==> src/rtl/washer_ctrl_if.sv <==
// Signal bundle between the washer panel/motor driver (master) and washer_ctrl (slave).
interface washer_ctrl_if #(
  parameter int CNT_W = 6,
  parameter int CYC_W = 4
);
  logic             add;
  logic             start;
  logic             emergency;
  logic             zheng;
  logic             fan;
  logic             ledzheng;
  logic             ledfan;
  logic             ledstop;
  logic             alarm;
  logic [CNT_W-1:0] count;
  logic [CYC_W-1:0] cyc_left;

  modport master (
    output add, start, emergency,
    input  zheng, fan, ledzheng, ledfan, ledstop, alarm, count, cyc_left
  );

  modport slave (
    input  add, start, emergency,
    output zheng, fan, ledzheng, ledfan, ledstop, alarm, count, cyc_left
  );
endinterface

==> src/rtl/washer_ctrl.sv <==
// Washer sequencer: preset number of pause/forward/pause/reverse cycles, e-stop latch, end alarm.
// Optional spin-dry finish (forward spin + pause before DONE) when WASHER_SPIN_EN is defined.
module washer_ctrl #(
  parameter int TICK_DIV  = 1,
  parameter int RUN_SEC   = 60,
  parameter int PAUSE_SEC = 5,
  parameter int ALARM_SEC = 10,
  parameter int CNT_W     = 6,
  parameter int CYC_W     = 4,
  parameter int MAX_CYC   = 15
) (
  input  logic         clk,
  input  logic         rst,
  washer_ctrl_if.slave bus
);
  localparam int               PRE_W     = (TICK_DIV > 1) ? $clog2(TICK_DIV) : 1;
  localparam logic [PRE_W-1:0] PRE_LAST  = PRE_W'(TICK_DIV - 1);
  localparam logic [CNT_W-1:0] RUN_LEN   = CNT_W'(RUN_SEC);
  localparam logic [CNT_W-1:0] PAUSE_LEN = CNT_W'(PAUSE_SEC);
  localparam logic [CNT_W-1:0] ALARM_LEN = CNT_W'(ALARM_SEC);
  localparam logic [CNT_W-1:0] CNT_ONE   = {{(CNT_W-1){1'b0}}, 1'b1};
  localparam logic [CYC_W-1:0] CYC_ONE   = {{(CYC_W-1){1'b0}}, 1'b1};
  localparam logic [CYC_W-1:0] CYC_MAX   = CYC_W'(MAX_CYC);

  typedef enum logic [3:0] {
    IDLE  = 4'd0,
    P_A   = 4'd1,
    FWD   = 4'd2,
    P_B   = 4'd3,
    REV   = 4'd4,
    DONE  = 4'd5,
    ESTOP = 4'd6
`ifdef WASHER_SPIN_EN
    , SPIN = 4'd7,
    P_S   = 4'd8
`endif
  } state_t;

  state_t           state_r, state_s;
  logic [CNT_W-1:0] count_r, count_s;
  logic [CYC_W-1:0] cyc_r, cyc_s;
  logic [CYC_W-1:0] preset_r, preset_s;
  logic [PRE_W-1:0] pre_r;
  logic             add_r, add_p_r, start_r, start_p_r;
  logic             zheng_r, fan_r, ledstop_r, alarm_r;
  logic             tick_s, add_edge_s, start_edge_s, phase_end_s, launch_s;
  logic             zheng_s, fan_s;

  assign tick_s       = (pre_r == PRE_LAST);
  assign add_edge_s   = add_r & ~add_p_r;
  assign start_edge_s = start_r & ~start_p_r;
  assign phase_end_s  = tick_s && (count_r == CNT_ONE);
`ifdef WASHER_SPIN_EN
  assign zheng_s = (state_s == FWD) || (state_s == SPIN);
`else
  assign zheng_s = (state_s == FWD);
`endif
  assign fan_s = (state_s == REV);

  // Next-state, counter and preset logic; emergency overrides everything outside IDLE.
  always_comb begin
    state_s  = state_r;
    count_s  = count_r;
    cyc_s    = cyc_r;
    preset_s = preset_r;
    launch_s = 1'b0;
    if (!bus.emergency && state_r != IDLE) begin
      state_s = ESTOP;
      count_s = '0;
      cyc_s   = '0;
    end else begin
      case (state_r)
        IDLE, DONE: begin
          if (add_edge_s && preset_r < CYC_MAX) preset_s = preset_r + CYC_ONE;
          else preset_s = preset_r;
          // A launch beats a simultaneous DONE timeout.
          if (start_edge_s && bus.emergency && preset_r != '0) begin
            state_s  = P_A;
            count_s  = PAUSE_LEN;
            cyc_s    = preset_r;
            launch_s = 1'b1;
          end else if (state_r == DONE && tick_s) begin
            count_s = count_r - CNT_ONE;
            if (count_r == CNT_ONE) state_s = IDLE;
            else state_s = DONE;
          end else begin
            count_s = count_r;
          end
        end
        ESTOP: begin
          count_s = '0;
          cyc_s   = '0;
          if (bus.emergency) state_s = IDLE;
          else state_s = ESTOP;
        end
`ifdef WASHER_SPIN_EN
        P_A, FWD, P_B, REV, SPIN, P_S: begin
`else
        P_A, FWD, P_B, REV: begin
`endif
          count_s = tick_s ? (count_r - CNT_ONE) : count_r;
          if (phase_end_s) begin
            case (state_r)
              P_A: begin state_s = FWD; count_s = RUN_LEN;   end
              FWD: begin state_s = P_B; count_s = PAUSE_LEN; end
              P_B: begin state_s = REV; count_s = RUN_LEN;   end
              REV: begin
                if (cyc_r > CYC_ONE) begin
                  state_s = P_A;
                  count_s = PAUSE_LEN;
                  cyc_s   = cyc_r - CYC_ONE;
                end else begin
                  cyc_s = '0;
`ifdef WASHER_SPIN_EN
                  state_s = SPIN;
                  count_s = RUN_LEN;
`else
                  state_s = DONE;
                  count_s = ALARM_LEN;
`endif
                end
              end
`ifdef WASHER_SPIN_EN
              SPIN: begin state_s = P_S;  count_s = PAUSE_LEN; end
              P_S:  begin state_s = DONE; count_s = ALARM_LEN; end
`endif
              default: begin state_s = IDLE; count_s = '0; cyc_s = '0; end
            endcase
          end else begin
            state_s = state_r;
          end
        end
        default: begin
          state_s = IDLE;
          count_s = '0;
          cyc_s   = '0;
        end
      endcase
    end
  end

  // One-second prescaler, realigned to the launching start edge.
  always_ff @(posedge clk or negedge rst) begin
    if (!rst) pre_r <= '0;
    else if (launch_s || tick_s) pre_r <= '0;
    else pre_r <= pre_r + {{(PRE_W-1){1'b0}}, 1'b1};
  end

  // State, counters, edge detectors and outputs decoded from the next state.
  always_ff @(posedge clk or negedge rst) begin
    if (!rst) begin
      state_r   <= IDLE;
      count_r   <= '0;
      cyc_r     <= '0;
      preset_r  <= '0;
      add_r     <= 1'b0;
      add_p_r   <= 1'b0;
      start_r   <= 1'b0;
      start_p_r <= 1'b0;
      zheng_r   <= 1'b0;
      fan_r     <= 1'b0;
      ledstop_r <= 1'b1;
      alarm_r   <= 1'b0;
    end else begin
      state_r   <= state_s;
      count_r   <= count_s;
      cyc_r     <= cyc_s;
      preset_r  <= preset_s;
      add_r     <= bus.add;
      add_p_r   <= add_r;
      start_r   <= bus.start;
      start_p_r <= start_r;
      zheng_r   <= zheng_s;
      fan_r     <= fan_s & ~zheng_s;
      ledstop_r <= ~(zheng_s | fan_s);
      alarm_r   <= (state_s == DONE) || (state_s == ESTOP);
    end
  end

  assign bus.zheng    = zheng_r;
  assign bus.ledzheng = zheng_r;
  assign bus.fan      = fan_r;
  assign bus.ledfan   = fan_r;
  assign bus.ledstop  = ledstop_r;
  assign bus.alarm    = alarm_r;
  assign bus.count    = count_r;
  assign bus.cyc_left = cyc_r;
endmodule
==> src/flat_wrapper.sv <==
// flat-port wrapper written by rule: the top's interface ports become plain ports
module washer_ctrl_flat 
#(
  parameter int TICK_DIV  = 1,
  parameter int RUN_SEC   = 60,
  parameter int PAUSE_SEC = 5,
  parameter int ALARM_SEC = 10,
  parameter int CNT_W     = 6,
  parameter int CYC_W     = 4,
  parameter int MAX_CYC   = 15
)
  (clk, rst, bus_add, bus_start, bus_emergency, bus_zheng, bus_fan, bus_ledzheng, bus_ledfan, bus_ledstop, bus_alarm, bus_count, bus_cyc_left);
  washer_ctrl_if #(.CNT_W(CNT_W), .CYC_W(CYC_W)) bus_i ();
  input  logic clk;
  input  logic rst;
  input wire logic [$bits(bus_i.add)-1:0] bus_add;
  input wire logic [$bits(bus_i.start)-1:0] bus_start;
  input wire logic [$bits(bus_i.emergency)-1:0] bus_emergency;
  output wire logic [$bits(bus_i.zheng)-1:0] bus_zheng;
  output wire logic [$bits(bus_i.fan)-1:0] bus_fan;
  output wire logic [$bits(bus_i.ledzheng)-1:0] bus_ledzheng;
  output wire logic [$bits(bus_i.ledfan)-1:0] bus_ledfan;
  output wire logic [$bits(bus_i.ledstop)-1:0] bus_ledstop;
  output wire logic [$bits(bus_i.alarm)-1:0] bus_alarm;
  output wire logic [$bits(bus_i.count)-1:0] bus_count;
  output wire logic [$bits(bus_i.cyc_left)-1:0] bus_cyc_left;
  assign bus_i.add = bus_add;
  assign bus_i.start = bus_start;
  assign bus_i.emergency = bus_emergency;
  assign bus_zheng = bus_i.zheng;
  assign bus_fan = bus_i.fan;
  assign bus_ledzheng = bus_i.ledzheng;
  assign bus_ledfan = bus_i.ledfan;
  assign bus_ledstop = bus_i.ledstop;
  assign bus_alarm = bus_i.alarm;
  assign bus_count = bus_i.count;
  assign bus_cyc_left = bus_i.cyc_left;
  washer_ctrl #(.TICK_DIV(TICK_DIV), .RUN_SEC(RUN_SEC), .PAUSE_SEC(PAUSE_SEC), .ALARM_SEC(ALARM_SEC), .CNT_W(CNT_W), .CYC_W(CYC_W), .MAX_CYC(MAX_CYC)) u_core (.clk(clk), .rst(rst), .bus(bus_i));
endmodule
==> config.mk <==
export PLATFORM = asap7
export DESIGN_NAME = washer_ctrl_flat
export DESIGN_NICKNAME = d
export VERILOG_FILES = /design/src/rtl/washer_ctrl_if.sv /design/src/rtl/washer_ctrl.sv /design/src/flat_wrapper.sv
export SDC_FILE = /design/constraint.sdc
export NUM_CORES = 1
export LEC_CHECK = 0
export BUFFER_PORTS_ARGS = -buffer_cell BUFx2_ASAP7_75t_R
export CAP_MARGIN = 20
export CORE_ASPECT_RATIO = 1.75
export CORE_MARGIN = 2.5
export CORE_UTILIZATION = 40
export CORNER = WC
export CTS_CLUSTER_SIZE = 10
export DETAILED_ROUTE_END_ITERATION = 8
export RECOVER_POWER = 100
export SLEW_MARGIN = 20
export SYNTH_ARGS = -nofsm -noshare
export SYNTH_HDL_FRONTEND = slang
export SYNTH_SLANG_ARGS = --single-unit
==> constraint.sdc <==
# times in ps, capacitances in fF
create_clock -name clk -period 464 [get_ports clk]
set_input_delay 92.8 -clock clk [delete_from_list [all_inputs] [get_ports clk]]
set_output_delay 92.8 -clock clk [all_outputs]
set_load 3 [all_outputs]
==> results of run 1 <==
-- worst register-to-register path, stage delays in order (launching register included) --
cell and delay (ps):
DFFASRHQNx1 125, BUFx3 53, AND2x2 42, OA211x2 52, AND3x1 35, AND2x2 39, NAND2x1 30, OA21x2 41
-- power groups by stage --
stage               clock [µW]  combinational (µW)  sequential (µW)
finish                    22.8                 245             83.8
floorplan                    0                 217             83.7
CTS                       23.7                 246             84.0
global placement             0                 245             85.5
global route              25.4                 257             85.4
detailed placement           0                 245             85.5
-- final timing paths --
| kind | startpoint | to | slack, ps | cells past startpoint |
|---|---|---|---|---|
| setup / recovery | u_core.state_r[0] | u_core.preset_r[1] | 28 | 7 |
| hold / removal | rst | u_core.bus.cyc_left[0] | 26 | 2 |
| setup reg to reg | u_core.state_r[0] | u_core.preset_r[1] | 28 | 7 |
| hold reg to reg | u_core.add_r | u_core.add_p_r | 73 | 1 |
| max in group asynchronous | rst | u_core.start_p_r | 318 | 3 |
| min in group clk | bus_add | u_core.add_r | 28 | 2 |
-- cell families (layout without fill, tap and decap cells) --
logic type,count (synthesis),in the layout,synth area share
XOR/XNOR,5,5,0.0331
AND/OR/NAND/NOR,52,52,0.201
other,1,25,0.00181
buffers and inverters,42,75,0.124
flip-flops,25,25,0.392
AO/OA/AOI/OAI,53,53,0.248
-- per-stage QoR --
step	hold slack (ps)	utilization	instance area, µm²
floorplan	50.0	-	25.3
global placement	74.4	0.490	28.6
detailed placement	76.2	0.490	28.6
CTS	3.45	0.498	29.0
global route	18.5	0.499	29.1
finish	26.1	0.499	29.1
-- synthesized netlist by cell type, types with 4 or more instances --
cell type	number	area [µm²]
BUFx8	4	0.700
XNOR2x2	4	0.642
NOR2x1	8	0.700
BUFx2	5	0.365
OR3x1	5	0.437
BUFx6f	4	0.583
DFFASRHQNx1	25	9.48
NAND2x1	12	1.05
AO32x1	7	0.816
AND2x2	7	0.612
OA21x2	14	1.43
AO21x1	13	1.14
AND4x1	4	0.408
AND3x1	6	0.525
OA211x2	4	0.467
INVx1	27	1.18
-- routing by layer --
layer / GRT usage / vias to the layer above / routed length, µm
M4: 0.00969 / 19 / 26
M1: - / 692 / -
M5: 0.0130 / 0 / 20
M3: 0.0909 / 65 / 285
M2: 0.0646 / 956 / 169
M7: 0 / - / 0
M6: 0 / 0 / 0
-- sequential cells by signal, indices dropped and copies added, names as in the netlist --
register	cells
u_core.state_r	3
u_core.bus.cyc_left	4
u_core.bus.alarm	1
u_core.start_p_r	1
u_core.bus.ledstop	1
u_core.bus.fan	1
u_core.bus.ledzheng	1
u_core.add_r	1
u_core.add_p_r	1
u_core.preset_r	4
u_core.bus.count	6
u_core.start_r	1
-- cell type report --
cell class                 count  area share
tap                           74      0.0742
tie                           25      0.0376
multi-input combinational    110       0.402
timing repair buffer          43       0.108
clock inverter                 1     0.00301
sequential                    25       0.326
inverter                      28      0.0421
clock buffer                   3     0.00752
-- layout by cell type (no fill, tap or decap) --
cell type and n:
INVx4 1, BUFx3 1, OA21x2 14, AOI211x1 1
OA211x2 4, NOR2x1 8, DFFASRHQNx1 25, OAI22x1 3
AND2x2 7, NAND3x1 2, BUFx2 45, AOI221x1 1
INVx1 28, OR3x1 5, AO21x2 1, AOI21x1 2
NAND2x1 12, OR2x2 3, AO31x2 1, AO21x1 13
OR4x1 2, AND3x1 6, TIEHIx1 25, AOI22x1 2
AO22x1 1, OAI21x1 3, AND4x2 2, AND4x1 4
XOR2x2 1, AO32x1 7, AND5x1 1, XNOR2x2 4
-- timing repair --
| action | CTS | global route |
|---|---|---|
| setup buffers | 0 | 0 |
| hold buffers | 2 | 1 |
| endpoints found under the hold margin | 2 | 1 |
==> flow_summary.yaml, run 1 <==
routing:
  vias: 1732
  vias_per_cell: 5.61
  drt_iter0_markers: 24
  drt_drc_violations_left: 0
  wl_per_cell_um: 1.62
  postRouteAntennaNets: 0
  first_pass_iters: 2
  wl_um: 500
power_and_ir_drop:
  clkPwrFrac: 0.065
  cellLeakagePower_uw: 0.264
  peakVddDrop_uv: 5450
  switching_share: 0.445
  p_per_area_nw_per_um2: 12100
  seqPwrFrac: 0.238
  total_power_uw: 351
  netSwitchingPower_uw: 156
  comb_power_share: 0.697
  internal_power_uw: 195
clock_network:
  clock_latency_ps: 79
  htree_num_levels: 1
  path_clk_slew_ps: 74
  cts_resized: 0
  cts_buffer_depth: 2
  cts_sinks: 25
  numCtsBuffers: 3
  root_buffer: "BUFx2"
  cts_tree: "built"
worst_setup_path:
  slowest_stage: "DFFASRHQNx1"
  criticalPathCategory: "reg2reg"
  crit_chain: "BUFx3 -> AND2x2 -> OA211x2 -> AND3x1 -> AND2x2 -> NAND2x1 -> OA21x2"
  max_stage_delay_ps: 125
  crit_top_cell: "AND2x2"
  cp_max_fo: 8
  cp-end-kind: "flip-flop"
  crit_family: "simple AND/OR/NAND/NOR gates"
  cp_num_buf_inv: 1
  start_kind: "flip-flop"
  arrival_ps: 493
  critPathRequiredTime_ps: 521
synth:
  seq_area_frac_synth: 0.392
  async_flop_share: 1.00
  syn_inst: 178
  ys_warn_count: 1
  netlist_area_um2: 24.2
  ys_dominant_reg_cell: "DFFASRHQNx1"
  avgSynthCellArea_um2: 0.136
  synth_cell_types: 34
  ys_ff_latch: 25
sta:
  finalSetupViolCount: 0
  fin_ws_ps: 28.0
  final.min_clock_period_ps: 436
  fin_worst_skew_ps: 10.1
  hold_viol_final: 0
  rsz0062_at_grt: "no"
  worstMarginPinSlew_ps: 103
  drv_slew: 0
  timing.setup.tns_ps: 0
  min_period_over_period: 0.940
  max_freq_mhz: 2290
  slew_headroom: 0.679
placement:
  io_buffers: 20
  gp_congestion: 0.498
  post-place-cells: 302
  post-place-ws_ps: 38.0
  post-dp-hpwl_um: 418
final_layout:
  multi_input_area_um2: 11.7
  stdcell_count: 309
  final.fill_count: 343
  nets: 241
  area_delta_synth_final_pct: 20.2
  insertedDiodeCount: 0
  seqCellArea_um2: 9.48
  layout-drive-gt1-share: 0.357
floorplanning:
  die_w_um: 10.9
  die_h_um: 15.3
  start_util: 0.415
  rows: 37
  ios: 21
  core_region_area_um2: 58.3
  die-area_um2: 166
job:
  maxCapViolCount: 0
run_status:
  status: "completed"
global_route:
  grt_usage: 0.0372
  grt_max_degree: 16
  grt_pass1_wl_um: 807
  grt_overflow: 0
  first_global_vias: 1667
hold_path:
  hold_path_class: "in2async"
(Power assumes the default switching activity.)
==> run 2: changes to the inputs <==
Clock period 464 ps to 370 ps, I/O delays scaled along.
==> flow_summary.yaml, run 2 (synthesis results as in run 1) <==
run_status:
  status: "finished, violations left"
  failed_checks: "hold timing, setup timing"
worst_setup_path:
  arrival_ps: 471
  criticalPathCategory: "reg2reg"
  critPathRequiredTime_ps: 424
  slowest_stage: "DFFASRHQNx1"
  crit_chain: "AND4x1 -> OR3x1 -> AND5x1 -> OR4x1 -> OR2x2 -> NOR2x1"
  cp_max_fo: 4
  cp-end-kind: "flip-flop"
  start_kind: "flip-flop"
  max_stage_delay_ps: 112
clock_network:
  cts_sinks: 25
  root_buffer: "BUFx2"
  cts_tree: "built"
  path_clk_slew_ps: 74
  htree_num_levels: 1
  numCtsBuffers: 3
  cts_buffer_depth: 2
  clock_latency_ps: 80
power_and_ir_drop:
  p_per_area_nw_per_um2: 15600
  peakVddDrop_uv: 7760
  cellLeakagePower_uw: 0.387
sta:
  finalSetupViolCount: 21
  worstMarginPinSlew_ps: 159
  fin_worst_skew_ps: 9.71
  min_period_over_period: 1.13
  rsz0062_at_grt: "yes"
  fin_ws_ps: -47.7
  timing.hold.ws_ps: -0.199
  hold_viol_final: 1
  max_freq_mhz: 2390
  drv_slew: 0
  timing.setup.tns_ps: -525
  slew_headroom: 0.503
  final.min_clock_period_ps: 418
job:
  maxCapViolCount: 0
floorplanning:
  die-area_um2: 166
  rows: 37
  die_w_um: 10.9
  ios: 21
  core_region_area_um2: 58.3
  start_util: 0.415
  die_h_um: 15.3
placement:
  io_buffers: 20
  placed_area_um2: 32.0
  post-dp-hpwl_um: 439
  gp_congestion: 0.499
final_layout:
  nets: 293
  design_area_um2: 35.0
  seqCellArea_um2: 9.48
  largest_reg_flops: 6
  insertedDiodeCount: 0
  mostFrequentLayoutCells: "64 x BUFx2, 25 x DFFASRHQNx1, 25 x TIEHIx1"
  layout-drive-gt1-share: 0.523
  multi_input_area_um2: 12.3
  area_delta_synth_final_pct: 44.6
  final.fill_count: 336
  final_common_cell: "BUFx2"
global_route:
  grt_pass1_wl_um: 874
  grt_usage: 0.0407
  grt_max_degree: 23
  grt_overflow: 0
  first_global_vias: 1910
hold_path:
  hold_path_class: "in2async"
routing:
  first_pass_iters: 4
  vias_per_cell: 5.42
  postRouteAntennaNets: 0
  drt_drc_violations_left: 0
  drt_iter0_markers: 25
  wl_um: 560
  wl_per_cell_um: 1.55
  vias: 1955
-- run 2: cell count changes in the layout (fill, tap and decap cells not counted), sizes merged --
cell | previous run | this run
BUF | 46 | 98
-- run 2: where the power goes --
part	internal [µW]	total, µW	switching, µW
Sequential	86.7	98.3	11.6
Clock	7.85	28.8	20.9
Combinational	226	419	192
Total	321	546	224
-- run 2: what timing repair did --
item | 4_1_cts | 5_1_grt
gates resized for setup | 22 | 11
hold buffers | 2 | 2
endpoints found under the hold margin | 2 | 2
setup endpoints to repair | 26 | 29
setup buffers | 14 | 7
pin swaps | 9 | 19
-- run 2: area by class of cell --
type / instances / area share
clock buffers: 3 / 0.00625
clock inverters: 1 / 0.00250
inverters: 28 / 0.0375
multi-input cells: 110 / 0.352
flip-flops and latches: 25 / 0.271
well taps: 74 / 0.0616
tie cells: 25 / 0.0312
repair buffers: 95 / 0.239
-- run 2: final timing paths --
| kind | cells past startpoint | slack [ps] | end | start |
|---|---|---|---|---|
| worst max-delay path | 6 | -48 | u_core.bus.ledzheng | u_core.preset_r[0] |
| worst min-delay path | 1 | -0.2 | u_core.bus.count[5] | rst |
| worst max register to register | 6 | -48 | u_core.bus.ledzheng | u_core.preset_r[0] |
| worst min register to register | 1 | 74 | u_core.add_p_r | u_core.add_r |
| max in group asynchronous | 2 | 250 | u_core.bus.count[0] | rst |
| min in group clk | 3 | 34 | u_core.start_r | bus_start |
-- run 2: layer usage --
metal / wire, µm / share of wire / GRT usage
M4: 27 / 0.048 / 0.00851
M7: 0 / 0 / 0
M2: 179 / 0.32 / 0.0659
M3: 338 / 0.60 / 0.105
M6: 0 / 0 / 0
M5: 14 / 0.025 / 0.0149
-- run 2: through the flow --
| stage | utilization | hold slack (ps) | setup WS, ps | total power (µW) | std cells |
|---|---|---|---|---|---|
| detailed placement | 0.549 | 74.9 | -31.9 | 484 | 333 |
| floorplan | - | 31.2 | -74.8 | 388 | 202 |
| CTS | 0.585 | 3.73 | -40.7 | 540 | 353 |
| finish | 0.601 | -0.199 | -47.7 | 546 | 361 |
| global placement | 0.549 | 71.9 | -30.6 | 484 | 333 |
| global route | 0.601 | 4.47 | -51.7 | 567 | 361 |
-- run 2: critical path: cells and delay by family, from the launching register on --
family | cells | cell delay (ps)
and+or+nand+nor | 6 | 277
DFF | 1 | 112
==> run 3: changes to the inputs <==
Settings changed: PLACE_DENSITY_LB_ADDON set to 0.1.
==> flow_summary.yaml, run 3 (synthesis results as in run 1) <==
sta:
  slew_headroom: 0.516
  worstMarginPinSlew_ps: 155
  min_period_over_period: 1.11
  final.min_clock_period_ps: 411
  fin_ws_ps: -41.4
  drv_slew: 0
  rsz0062_at_grt: "yes"
  hold_viol_final: 0
  max_freq_mhz: 2430
  timing.setup.tns_ps: -547
  finalSetupViolCount: 20
  fin_worst_skew_ps: 8.24
floorplanning:
  die-area_um2: 166
  die_h_um: 15.3
  die_w_um: 10.9
  rows: 37
  start_util: 0.415
  core_region_area_um2: 58.3
  ios: 21
placement:
  post-place-ws_ps: -42.5
  placed_area_um2: 31.8
  post-place-cells: 336
  post-dp-hpwl_um: 474
  io_buffers: 20
  gp_congestion: 0.549
job:
  maxCapViolCount: 0
worst_setup_path:
  criticalPathCategory: "reg2reg"
  cp_max_fo: 8
  cp-end-kind: "flip-flop"
  start_kind: "flip-flop"
  critPathRequiredTime_ps: 428
  rr_worst_depth: 7
  arrival_ps: 469
clock_network:
  numCtsBuffers: 3
  root_buffer: "BUFx2"
  clock_latency_ps: 75
  cts_sinks: 25
  path_clk_slew_ps: 65
  cts_tree: "built"
  htree_num_levels: 1
  cts_buffer_depth: 2
final_layout:
  insertedDiodeCount: 0
  mostFrequentLayoutCells: "68 x BUFx2, 25 x INVx1, 25 x DFFASRHQNx1, 25 x TIEHIx1, 19 x BUFx3"
  largest_reg_flops: 6
  area_delta_synth_final_pct: 36.4
  stdcell_count: 350
  layout-drive-gt1-share: 0.493
  nets: 282
  design_area_um2: 33.0
  final_common_cell: "BUFx2"
routing:
  vias: 1913
  vias_per_cell: 5.47
  wl_um: 567
  wl_per_cell_um: 1.62
  routed-wl-m4_um: 38
  wl_m3_um: 339
  first_pass_iters: 3
  postRouteAntennaNets: 0
  wl_m2_um: 177
  drt_iter0_markers: 40
  drt_drc_violations_left: 0
run_status:
  status: "finished, violations left"
  failed_checks: "setup timing"
global_route:
  first_global_vias: 1951
  grt_max_degree: 23
  grt_overflow: 0
  grt_usage: 0.0427
  grt_pass1_wl_um: 925
power_and_ir_drop:
  p_per_area_nw_per_um2: 15600
  cellLeakagePower_uw: 0.337
  peakVddDrop_uv: 6090
  total_power_uw: 515
hold_path:
  hold_path_class: "in2async"
run 3: worst paths after layout:
path,from,to,slack [ps]
worst min-delay path,rst,u_core.bus.count[5],8
worst max register to register,u_core.state_r[0],u_core.bus.ledstop,-41
worst min register to register,u_core.add_r,u_core.add_p_r,73
worst max-delay path,u_core.state_r[0],u_core.bus.ledstop,-41
max in group asynchronous,rst,u_core.bus.count[1],250
min in group clk,bus_start,u_core.start_r,15
run 3: report_power, final:
part / switching, µW / total [µW] / internal [µW]
sequential: 12.2 / 98.9 / 86.7
clock: 18.4 / 27.0 / 8.61
combinational: 186 / 389 / 203
run 3: layout make-up:
cell class	instances	area, µm²
Inverter	28	1.27
Tie cell	25	1.09
Timing Repair Buffer	84	6.47
Tap cell	74	2.16
Fill cell	345	25.2
Clock buffer	4	0.292
Multi-Input combinational cell	110	12.3
Sequential cell	25	9.48
run 3: timing repair:
item | CTS | global route
pin swaps | 3 | 1
setup buffers | 6 | 2
hold buffers | 2 | 0
endpoints found under the setup margin | 22 | 25
resized for setup | 6 | 6
endpoints found under the hold margin | 2 | 0
run 3: critical path, cell delays in order, from the launching register on:
cell,delay (ps)
DFFASRHQNx1,99
BUFx3,47
INVx1,31
AND3x1,42
AND4x1,46
OR4x1,50
OR2x2,47
AO21x2,31
run 3: layer usage:
metal / GRT usage / part of all wire
M2: 0.0697 / 0.31
M3: 0.108 / 0.60
M4: 0.0147 / 0.067
M5: 0.0115 / 0.019
M6: 0 / 0
M7: 0 / 0
run 3: stage by stage:
step	utilization	hold WS [ps]
after global routing	0.567	5.21
final	0.567	8.13
after global placement	0.545	71.9
after CTS	0.564	10.4
after detailed placement	0.545	73.5
after floorplan	-	31.2
